$ cat src/rtl/led_pattern_arbiter.sv
// led_pattern_arbiter: shares one user LED between NREQ requesters.
// Round-robin selects a requester and latches its 32-slot pattern, which is
// then played LSB-first at one slot per TICK_DIV clocks. A dark gap of
// GAP_TICKS slots follows every pattern, whether it completed or was aborted.
//
// state | meaning
// IDLE  | LED dark, waiting for any request; arbitrates and latches on request
// PLAY  | winner granted, LED follows latched pattern bit for current slot
// GAP   | LED dark for GAP_TICKS slots, requests ignored
module led_pattern_arbiter #(
  parameter int NREQ      = 2,
  parameter int TICK_DIV  = 2097152,
  parameter int GAP_TICKS = 4
) (
  input  logic                 CLK,
  input  logic                 RST,
  input  logic [NREQ-1:0]      REQ,
  input  logic [32*NREQ-1:0]   PATTERN,
  output logic [NREQ-1:0]      GRANT,
  output logic [NREQ-1:0]      DONE,
  output logic                 LED,
  output logic                 BUSY
);

  localparam int PW       = $clog2(NREQ);
  localparam int TW       = $clog2(TICK_DIV);
  localparam int GW       = (GAP_TICKS > 1) ? $clog2(GAP_TICKS) : 1;
  localparam int GAP_LAST = (GAP_TICKS > 0) ? GAP_TICKS - 1 : 0;

  typedef enum logic [1:0] {
    S_IDLE = 2'd0,
    S_PLAY = 2'd1,
    S_GAP  = 2'd2
  } state_t;

  state_t          state_q, state_d;
  logic [31:0]     pat_q, pat_d;
  logic [PW-1:0]   rr_ptr_q, rr_ptr_d;
  logic [TW-1:0]   tick_q, tick_d;
  logic [4:0]      slot_q, slot_d;
  logic [GW-1:0]   gap_q, gap_d;
  logic [NREQ-1:0] done_q, done_d;

  logic            win_found;
  int              win_idx;
  logic            tick_wrap;

  assign tick_wrap = (tick_q == TW'(TICK_DIV - 1));

  // Round-robin search starting one past the last granted index.
  always_comb begin
    int cand;
    win_found = 1'b0;
    win_idx   = 0;
    cand      = 0;
    for (int off = 1; off <= NREQ; off++) begin
      cand = int'(rr_ptr_q) + off;
      if (cand >= NREQ) cand = cand - NREQ;
      if (!win_found && REQ[cand]) begin
        win_found = 1'b1;
        win_idx   = cand;
      end
    end
  end

  // State register and datapath registers; synchronous reset.
  always_ff @(posedge CLK) begin
    if (RST) begin
      state_q  <= S_IDLE;
      pat_q    <= '0;
      rr_ptr_q <= PW'(NREQ - 1);
      tick_q   <= '0;
      slot_q   <= '0;
      gap_q    <= '0;
      done_q   <= '0;
    end else begin
      state_q  <= state_d;
      pat_q    <= pat_d;
      rr_ptr_q <= rr_ptr_d;
      tick_q   <= tick_d;
      slot_q   <= slot_d;
      gap_q    <= gap_d;
      done_q   <= done_d;
    end
  end

  // Next-state logic: arbitration, slot/tick sequencing, abort and gap timing.
  always_comb begin
    state_d  = state_q;
    pat_d    = pat_q;
    rr_ptr_d = rr_ptr_q;
    tick_d   = tick_q;
    slot_d   = slot_q;
    gap_d    = gap_q;
    done_d   = '0;

    case (state_q)
      S_IDLE: begin
        if (win_found) begin
          pat_d    = PATTERN[32*win_idx +: 32];
          rr_ptr_d = PW'(win_idx);
          tick_d   = '0;
          slot_d   = '0;
          state_d  = S_PLAY;
        end
      end

      S_PLAY: begin
        // An abort on the final tick wins over completion: the requester
        // withdrew before the pattern was fully shown.
        if (!REQ[rr_ptr_q]) begin
          tick_d  = '0;
          slot_d  = '0;
          gap_d   = '0;
          state_d = (GAP_TICKS == 0) ? S_IDLE : S_GAP;
        end else if (tick_wrap) begin
          tick_d = '0;
          if (slot_q == 5'd31) begin
            done_d[rr_ptr_q] = 1'b1;
            slot_d  = '0;
            gap_d   = '0;
            state_d = (GAP_TICKS == 0) ? S_IDLE : S_GAP;
          end else begin
            slot_d = slot_q + 5'd1;
          end
        end else begin
          tick_d = tick_q + TW'(1);
        end
      end

      S_GAP: begin
        if (tick_wrap) begin
          tick_d = '0;
          if (gap_q == GW'(GAP_LAST)) begin
            gap_d   = '0;
            state_d = S_IDLE;
          end else begin
            gap_d = gap_q + GW'(1);
          end
        end else begin
          tick_d = tick_q + TW'(1);
        end
      end

      default: begin
        state_d = S_IDLE;
      end
    endcase
  end

  // Outputs decoded from registered state only.
  always_comb begin
    GRANT = '0;
    if (state_q == S_PLAY) GRANT[rr_ptr_q] = 1'b1;
    LED   = (state_q == S_PLAY) && pat_q[slot_q];
    BUSY  = (state_q != S_IDLE);
    DONE  = done_q;
  end

endmodule

$ cat config.mk
export PLATFORM = asap7
export DESIGN_NAME = led_pattern_arbiter
export DESIGN_NICKNAME = d
export VERILOG_FILES = /design/src/rtl/led_pattern_arbiter.sv
export SDC_FILE = /design/constraint.sdc
export NUM_CORES = 1
export LEC_CHECK = 0
export ABC_AREA = 1
export BUFFER_PORTS_ARGS = -buffer_cell BUFx4_ASAP7_75t_R
export CAP_MARGIN = 20
export CORE_UTILIZATION = 32
export CORNER = WC
export CTS_BUF_LIST = BUFx16f_ASAP7_75t_R
export CTS_CLUSTER_DIAMETER = 20
export DETAILED_ROUTE_END_ITERATION = 6
export MAX_ROUTING_LAYER = M5
export PLACE_DENSITY = 0.51
export SYNTH_ARGS = -nofsm -noshare
export SYNTH_HDL_FRONTEND = slang
export SYNTH_SLANG_ARGS = --single-unit
export TNS_END_PERCENT = 50
$ cat constraint.sdc
# times in ps, capacitances in fF
create_clock -name CLK -period 630 [get_ports CLK]
set_input_delay 126 -clock CLK [delete_from_list [all_inputs] [get_ports CLK]]
set_output_delay 126 -clock CLK [all_outputs]
set_load 2 [all_outputs]
### Word level (Yosys, flattened, before mapping)

Cells that the tools add are included.

* flip-flop bits (word level): 65
* input bits: 68
* output and inout bits: 6
* word-level logic and storage cells: 92

* $add $sub $neg: 7
* $lt $le $gt $ge: 7
* equal/unequal tests: 10
* shift operators: 1
* muxes and demuxes: 41
* bitwise logic cells: 4
* reductions and logical operators: 15

Operators with widths (number)
* $lt A32 B3 Y1 const B: 2
* $mux W32: 2
* $shiftx A64 B32 Y32: 1
* $mux W21: 3
* $pmux W21 S3: 1
* $mux W27: 2
* $mux W2: 12
* $add A21 B1 Y21 const B: 1
* $eq A21 B21 Y1 const B: 1
* $mux W5: 4
* $mux W1: 12
* $pmux W5 S2: 1
* $lt A5 B6 Y1 const B: 1
* $ne A2 B2 Y1 const B: 3
* $ne A3 B3 Y1 const B: 2
* $pmux W2 S3: 1
* $reduce_bool A2 Y1: 3
* $add A5 B1 Y5 const B: 1
* $bmux W1 S5: 1
* $eq A5 B5 Y1 const B: 1
* $reduce_and A5 Y1: 1
* $reduce_or A5 Y1: 1
* $eq A2 B2 Y1 const B: 2
* $not A1 Y1: 4
* other kinds (19): 22

### Depth between registers and ports, before layout

Gate-level depths: netlist of the first run.

* depth after elaboration: 12
* depth in mapped cells: 9
* gate-level depth less buffers: 9

### Worst setup path after synthesis of the first run

No wires, ideal clock.

* kind: reg2out
* start point: register slot_q[1]
* end point: output port LED
* arrival: 378.4 ps
* data required time: 504.0 ps
* setup slack: 125.6 ps
* stages on the path, launching flop included: 9
* path buffers: 1
* path through: DFFHQNx1 INVx1 BUFx2 NAND2x1 OAI22x1 OAI21x1 AOI21x1 OAI21x1 AOI21x1

* longest elaborated chain between the ends: 3

RTL lines
* from (decl): line 40 `logic [4:0] slot_q, slot_d;`
* from (signal assigned): line 81 `slot_q <= slot_d;`
* $bmux W1 S5: line 155 `LED = (state_q == S_PLAY) && pat_q[slot_q];`
* $mux W1 (implied by the code): line 155
* $logic_and A1 B1 Y1: line 155
* to (decl): line 21 `output logic LED,`

No other way between the ends. The select of a mux whose other input is x is not followed.

### Final worst setup path of the first run

Ends and elaborated chain as after synthesis.

==> metrics.txt, run 1 <==
Adder-Cell Fraction of Synth Area 0; Peak supply drop 1580 uV; routed length per instance about 1.8 um; Total Routed Length about 1100 um; Clock Latency Late Sink roughly 66 ps; Via density ~6.1; Hold Path Cell Cnt 2; synthesized cell area 58.9 um2; CTS Sinks 65; Mapped Cells 480; Residual DRC 0; Seq cells post-synth 65; FF-to-FF Start state_q[1]; R2R depth 8; M4 WL 41 um; Overall Global Routing Usage 0.0802; CORE AREA 179 um2; outcome completed; post-synth cell types 33; Final period util 0.927; CTS tree done; clk buf depth 2; RePlAce Congestion 0.594; row count ~50; final setup vio count 0; Slowest Stage Delay on Critical Path a little under 100 ps; post-layout net count 617; Critical Path RT around 500 ps; hold slack 98.4 ps; WL M2 484 um; worst slew pin tran 190 ps; die area 242 um2; number of buffers and inverters on the critical path 3; first-pass GRT wire length 1920 um; leading area contributor after synthesis DFFHQNx1; Slew Viols, Final 0; xor/xnor cell area share of the yosys netlist 0.0359; Worst slew margin 0.407; Tmin final 584 ps; worst setup path startpoint slot_q[1]; syn avg cell area around 0.12 um2; vias in the first global route roughly 4200; Place WS slightly above 70 ps; Root Driver BUFx16f; synth top area cells DFFHQNx1, AO21x1, NAND2x1, AND3x1, AOI21x1; largest family of logic cells by synthesized area simple AND/OR/NAND/NOR gates; Hold Crit Class reg2reg; commonest non-fill, non-tap cell in the layout AO21x1; Max-Cap Viols 0; crit-path cells INVx2, BUFx2, AO21x1, AOI21x1, OAI21x1, AOI21x1, OAI21x1, AOI21x1, BUFx4; Hold EP pat_q[5]; WP data arrival between 400 and 500 ps; post-synthesis simple-gate area fraction 0.313; Pwr Density 5040 mW/mm2; min setup slack post-route 46.3 ps; Slowest cell on crit path DFFHQNx1; critical path peak fanout 7; cell mode on critical path AOI21x1; antenna-violating nets left 0; RSZ-0062 raised after global routing false; Die W 15.6 um; yosys warns 1; Iter 0 DRT Violations a little under 70; Reg clk slew, reported paths about 15 ps; R2R Setup Slk 143 ps; sequential area share after synthesis 0.322; CTS Hold Bufs 0; TritonCTS Buffers 9; complex-gate fraction of the synthesized area 0.261; share of layout cells above drive strength 1 0.287; Post-Layout Cell Count 652; Final Power 0.360 mW; Inserted Diodes 0; highest-count cells in the layout ignoring fill and taps AO21x1, BUFx4, NAND2x1; f_max 1.71 GHz; Synth-to-Final Area Change 21.2%; Hold Path Origin pat_q[5]; dpl hpwl 914 um; DR vias 3964; clk_skew 4.62 ps; first drt pass iteration count 3; crit end category output port; Worst R2R End tick_q[7]; Die H 15.6 um; Leakage 827 nW; DR WL M3 around 560 um; total gr overflow 0; Sum Neg Setup Slack 0 ps; CTS H-tree depth 3; top cell type's share of synthesized area 0.322; Placed Cells 636; largest net degree at the start of global routing 35; final hold vios 0; CP Class reg2out; startpoint types register; Starting Density 0.330; count of input and output buffers between 70 and 80; Top delay family on crit path compound AO/OA/AOI/OAI gates; Ports 74; syn_nets 548
power breakdown:
part / internal (mW) / switching (mW) / total (mW)
sequential: 0.116 / 0.0106 / 0.127
clock: 0.0784 / 0.0424 / 0.121
combinational: 0.0516 / 0.0605 / 0.113
total: 0.246 / 0.114 / 0.360
worst max path at each step:
stage          slack (ps)  cells past startpoint  end
6_report               46                      9  LED
5_1_grt                26                      9  LED
4_1_cts                 9                      9  LED
3_5_place_dp           71                      8  LED
3_3_place_gp           82                      8  LED
2_1_floorplan         126                      8  LED
what timing repair did:
item,in CTS,in global routing
setup endpoints to repair,1,1
setup buffers,0,0
gates resized for setup,2,1
pin swaps,0,0
cells in the mapped netlist (all sizes together):
cell,number
OA21,5
DFFHQN,65
AND4,1
AO22,1
NAND3,6
INV,42
AOI21,29
BUF,24
OR3,1
OR2,2
AND2,10
OAI21,23
XNOR2,3
NAND2,76
XOR2,10
NOR2,47
AO21,80
AOI22,1
NOR3,2
OR4,1
AND3,41
AOI211,3
OAI22,7
routing by layer:
metal,global-route usage,vias up,share of wire
M4,0.0150,51,0.036
M2,0.132,2069,0.42
M1,-,1727,-
M7,-,-,0
M5,0.0306,0,0.050
M6,-,0,0
M3,0.123,117,0.49
cell type report:
cell class | instances | area [um2]
timing repair buffer | 82 | 8.27
fill | 953 | 107
inverter | 42 | 2.03
tap | 98 | 2.86
clock buffer | 9 | 2.89
multi-input combinational | 349 | 36.1
clock inverter | 7 | 0.379
sequential | 65 | 19.0
logic make-up after synthesis:
kind of cell / after synthesis
buffers and inverters: 66
flip-flops: 65
XOR/XNOR: 13
AO/OA/AOI/OAI: 149
AND/OR/NAND/NOR: 187
per-stage QoR:
| stage | cell area [um2] | util |
|---|---|---|
| final | 71.5 | 0.400 |
| after global routing | 71.5 | 0.400 |
| after CTS | 71.5 | 0.400 |
| after detailed placement | 68.1 | 0.381 |
| after global placement | 68.1 | 0.381 |
| after floorplan | 58.9 | - |
worst reg2reg max path, stage delays in order (launching register included):
cell      delay (ps)
DFFHQNx1         119
INVx4             32
NOR2x2            34
INVx3             26
NOR2x2            40
OAI22x1           50
AO21x2            80
BUFx6f            57
NOR2x1            27
state kept, by name, indices dropped and copies added, names as in the netlist:
signal,cells
tick_q,21
slot_q,5
rr_ptr_q,1
gap_q,2
DONE,2
pat_q,32
state_q,2
Note: power is estimated with default switching activity, not from simulation.
==> run 2: changes to the inputs <==
--- a/config.mk
+++ b/config.mk
@@ -10,7 +10,7 @@
 export CAP_MARGIN = 20
 export CORE_UTILIZATION = 32
 export CORNER = WC
-export CTS_BUF_LIST = BUFx16f_ASAP7_75t_R
+export CTS_BUF_LIST = BUFx2_ASAP7_75t_R BUFx4_ASAP7_75t_R BUFx8_ASAP7_75t_R
 export CTS_CLUSTER_DIAMETER = 20
 export DETAILED_ROUTE_END_ITERATION = 6
 export MAX_ROUTING_LAYER = M5
==> run 2 against run 1 <==
  * Critical path depth unchanged
  * Sequential power about the same
  * Via count up 0.50%
  * Clock skew up 1.8 ps
  * Clock-buffer cell count up 4
  * Worst setup slack worse by 15 ps
  * Clock power down 49%
  * Die area unchanged
  * Core utilization down 0.95 points
  * Fmax down 2.5%
  * Register-to-register slack worse by 5 ps
==> metrics.txt, run 2 (synthesis gave the netlist of run 1 again) <==
commonest non-fill, non-tap cell in the layout BUFx4; Residual DRC 0; Tmin final 599 ps; R2R Setup Slk 138 ps; M4 WL 46 um; final setup vio count 0; share of layout cells above drive strength 1 0.294; final hold vios 0; Die W 15.6 um; Sum Neg Setup Slack 0 ps; Hold EP tick_q[13]; largest reg by FF count pat_q; Pwr Density 4300 mW/mm2; Hold Path Cell Cnt 2; clk_skew 6.43 ps; first drt pass iteration count 2; row count 49; Slew Viols, Final 0; routed length per instance 1.74 um; CP Class reg2out; post-layout net count 618; die area 242 um2; Hold Path Origin RST; total gr overflow 0; Worst R2R End tick_q[6]; Final Power approximately 0.30 mW; vias in the first global route between 4000 and 5000; first-pass GRT wire length 1910 um; WL M2 481 um; Leakage 784 nW; CTS Sinks 65; largest net degree at the start of global routing 35; Hold Crit Class in2reg; R2R depth 8; Top Registers pat_q: 32 flops, tick_q: 21 flops, slot_q: 5 flops; Final period util 0.951; filler cell count around 960; Iter 0 DRT Violations 48; Via density between 6 and 7; DR vias ~4000; max reg flops 32; startpoint types register; CTS Hold Bufs 0; clk buf depth 2; Overall Global Routing Usage 0.0793; count of input and output buffers 73; WP data arrival ~470 ps; Critical Path RT 504 ps; outcome completed; DR WL M3 552 um; Ports 74; Inserted Diodes 0; Root Driver BUFx4; f_max 1.67 GHz; critical path peak fanout 7; Reg clk slew, reported paths between 30 and 40 ps; FF-to-FF Start state_q[1]; highest-count cells in the layout ignoring fill and taps BUFx4, AO21x1, NAND2x1; CTS H-tree depth 3; Synth-to-Final Area Change 18.4%; RSZ-0062 raised after global routing false; footprint of the multi-input gates 36.1 um2; antenna-violating nets left 0; Max-Cap Viols 0; Worst slew margin 0.400; Total Routed Length around 1100 um; Die H 15.6 um; Clock Latency Late Sink about 90 ps; TritonCTS Buffers 9; register area between 15 and 20 um2; dpl hpwl approximately 910 um; Peak supply drop 962 uV; crit end category output port; CTS tree done; Starting Density 0.330; CORE AREA 179 um2; worst slew pin tran 192 ps; RePlAce Congestion between 0.5 and 0.6
## run 2: layer usage
layer / vias to the layer above / GRT usage / share of wire
M3: 119 / 0.122 / 0.49
M6: 0 / - / 0
M4: 50 / 0.0150 / 0.040
M1: 1729 / - / -
M5: 0 / 0.0291 / 0.049
M2: 2086 / 0.131 / 0.42
M7: - / - / 0
## run 2: what timing repair did
| item | 4_1_cts | 5_1_grt |
|---|---|---|
| setup endpoints to repair | 1 | 1 |
| resized for setup | 3 | 0 |
| setup buffers | 0 | 1 |
## run 2: per-stage QoR
| stage | setup slack [ps] | utilization | cell area [um2] | hold WS [ps] | cells |
|---|---|---|---|---|---|
| CTS | 8.24 | 0.390 | 69.7 | 74.0 | 652 |
| global placement | 82.5 | 0.381 | 68.1 | 98.5 | 636 |
| finish | 31.1 | 0.391 | 69.8 | 78.5 | 653 |
| detailed placement | 70.8 | 0.381 | 68.1 | 98.3 | 636 |
| global route | 2.00 | 0.391 | 69.8 | 71.8 | 653 |
| floorplan | 126 | - | 58.9 | 94.0 | 480 |
## run 2: area by class of cell
class	count	area share
clock buffer	13	0.0188
clock inverter	3	0.00272
inverter	42	0.0290
multi-input combinational	349	0.517
sequential	65	0.272
tap	98	0.0410
timing repair buffer	83	0.120
## run 2: power by group
group / total, mW / switching [mW] / internal [mW]
Clock: 0.0621 / 0.0331 / 0.0289
Sequential: 0.125 / 0.0104 / 0.114
Combinational: 0.113 / 0.0607 / 0.0518
## run 2: worst max-delay path: stages (launching register included)
cell and delay, ps:
DFFHQNx1 97, INVx2 48, BUFx2 54, AOI21x1 22, OAI21x1 16, AND3x1 42, NOR2x1 18, OAI21x1 22
AOI21x1 17, BUFx4 44
## run 2: worst max-delay path by stage
| stage | cells past startpoint | end | start |
|---|---|---|---|
| after floorplan | 8 | LED | slot_q[1] |
| after global placement | 8 | LED | slot_q[1] |
| after detailed placement | 8 | LED | slot_q[1] |
| after CTS | 9 | LED | slot_q[1] |
| after global routing | 9 | LED | slot_q[1] |
| final | 9 | LED | slot_q[1] |
==> run 3: changes to the inputs <==
--- a/config.mk
+++ b/config.mk
@@ -6,15 +6,15 @@
 export NUM_CORES = 1
 export LEC_CHECK = 0
 export ABC_AREA = 1
-export BUFFER_PORTS_ARGS = -buffer_cell BUFx4_ASAP7_75t_R
 export CAP_MARGIN = 20
 export CORE_UTILIZATION = 32
 export CORNER = WC
 export CTS_BUF_LIST = BUFx2_ASAP7_75t_R BUFx4_ASAP7_75t_R BUFx8_ASAP7_75t_R
 export CTS_CLUSTER_DIAMETER = 20
 export DETAILED_ROUTE_END_ITERATION = 6
+export DONT_BUFFER_PORTS = 1
 export MAX_ROUTING_LAYER = M5
-export PLACE_DENSITY = 0.51
+export PLACE_DENSITY = 0.47
 export SYNTH_ARGS = -nofsm -noshare
 export SYNTH_HDL_FRONTEND = slang
 export SYNTH_SLANG_ARGS = --single-unit
==> run 3 against run 2 <==
  * Register-to-register slack improved by 13 ps
  * Worst setup slack improved by 18 ps
  * Clock power fell by 2%
  * First-iteration DRC count fell by 15%
  * Combinational power fell by 11%
  * Largest power group unchanged
==> metrics.txt, run 3 (synthesis gave the netlist of run 1 again) <==
Slowest Stage Delay on Critical Path ~100 ps; share of layout cells above drive strength 1 0.182; Die H 15.6 um; end of the critical path LED; largest reg by FF count pat_q; Hold Crit Class in2reg; Reg clk slew, reported paths around 33 ps; row count 49; highest-count cells in the layout ignoring fill and taps AO21x1, NAND2x1, DFFHQNx1; first drt pass iteration count 4; first-pass GRT wire length 1800 um; critical path peak fanout 7; Via density between 6 and 7; Sum Neg Setup Slack 0 ps; Root Driver BUFx4; Die W approximately 16 um; Tmin final 581 ps; Worst R2R End tick_q[17]; Critical Path RT ~500 ps; final setup vio count 0; RSZ-0062 raised after global routing false; crit end category output port; die area between 200 and 250 um2; worst slew pin tran 203 ps; TritonCTS Buffers 9; vias in the first global route 3823; worst setup path startpoint slot_q[1]; clk_skew 6.24 ps; CTS H-tree depth 3; count of input and output buffers 0; Top Registers pat_q: 32 flops, tick_q: 21 flops, slot_q: 5 flops; DR vias 3696; CORE AREA 179 um2; Final Power 0.287 mW; startpoint types register; Overall Global Routing Usage 0.0752; dpl hpwl 858 um; total gr overflow 0; f_max 1.72 GHz; Inserted Diodes 0; Slowest cell on crit path DFFHQNx1; CTS tree done; cell mode on critical path AOI21x1; Peak supply drop 1090 uV; R2R depth 8; Ports between 70 and 80; Leakage 648 nW; clk buf depth 2; max reg flops 32; Pwr Density between 4000 and 5000 mW/mm2; crit-path cells INVx2, BUFx2, AO21x1, AOI21x1, OAI21x1, AOI21x1, OAI21x1, AOI21x1; min setup slack post-route 48.7 ps; Worst slew margin 0.365; Clock Latency Late Sink 91 ps; commonest non-fill, non-tap cell in the layout AO21x1; Max-Cap Viols 0; R2R Setup Slk about 150 ps; FF-to-FF Start state_q[1]; Iter 0 DRT Violations 41; Hold Path Cell Cnt 1; CP Class reg2out; largest net degree at the start of global routing 53; Total Routed Length about 1100 um; outcome completed; WP data arrival 455 ps; Starting Density 0.330; final hold vios 0; routed length per instance ~1.9 um; antenna-violating nets left 0; Slew Viols, Final 0; Place WS 74.7 ps; Final period util 0.923; post-layout net count 543; RePlAce Congestion 0.582; Synth-to-Final Area Change 5.27%; CTS Sinks 65; Residual DRC 0
run 3: repair_timing:
item	4_1_cts	5_1_grt
cloned	0	0
hold buffers	0	0
setup buffers	1	0
resized for setup	3	1
endpoints found under the setup margin	1	1
pin swaps	0	0
run 3: where the power goes:
part / leakage (nW) / internal (mW) / total, mW / switching (mW)
sequential: 176 / 0.115 / 0.125 / 0.0105
combinational: 450 / 0.0425 / 0.101 / 0.0580
clock: 22.9 / 0.0279 / 0.0609 / 0.0331
total: 648 / 0.185 / 0.287 / 0.102
run 3: worst min-delay path by stage:
stage               startpoint   endpoint  slack, ps
floorplan             pat_q[7]   pat_q[7]         94
detailed placement   pat_q[12]  pat_q[12]         98
global placement      pat_q[3]   pat_q[3]         98
global route               RST  slot_q[3]         11
finish                     RST  slot_q[3]         18
CTS                        RST  slot_q[3]         15
run 3: cell type report:
type | count | area, um2
clock inverter | 3 | 0.204
fill | 881 | 117
tap | 98 | 2.86
inverter | 42 | 2.03
sequential | 65 | 19.0
multi-input combinational | 349 | 36.1
timing repair buffer | 8 | 0.671
clock buffer | 12 | 1.24
run 3: critical path: cells and delay by family, from the launching register on:
kind	cells	cell delay [ps]
AOI/OAI and AO/OA	6	157
buffers and inverters	2	102
DFF	1	105
run 3: layer usage:
layer | wire length (um) | share of wire | global-route usage
M2 | 479 | 0.43 | 0.126
M3 | 508 | 0.46 | 0.112
M4 | 60 | 0.054 | 0.0221
M5 | 59 | 0.053 | 0.0235
M6 | 0 | 0 | -
M7 | 0 | 0 | -
run 3: per-stage QoR:
stage	cells	hold slack, ps	cell area (um2)	utilization
6_report	577	18.3	62.1	0.347
5_1_grt	577	10.6	62.1	0.347
4_1_cts	577	14.9	62.0	0.347
3_5_place_dp	561	98.3	60.4	0.338
3_3_place_gp	561	98.2	60.4	0.338
2_1_floorplan	480	94.0	58.9	-
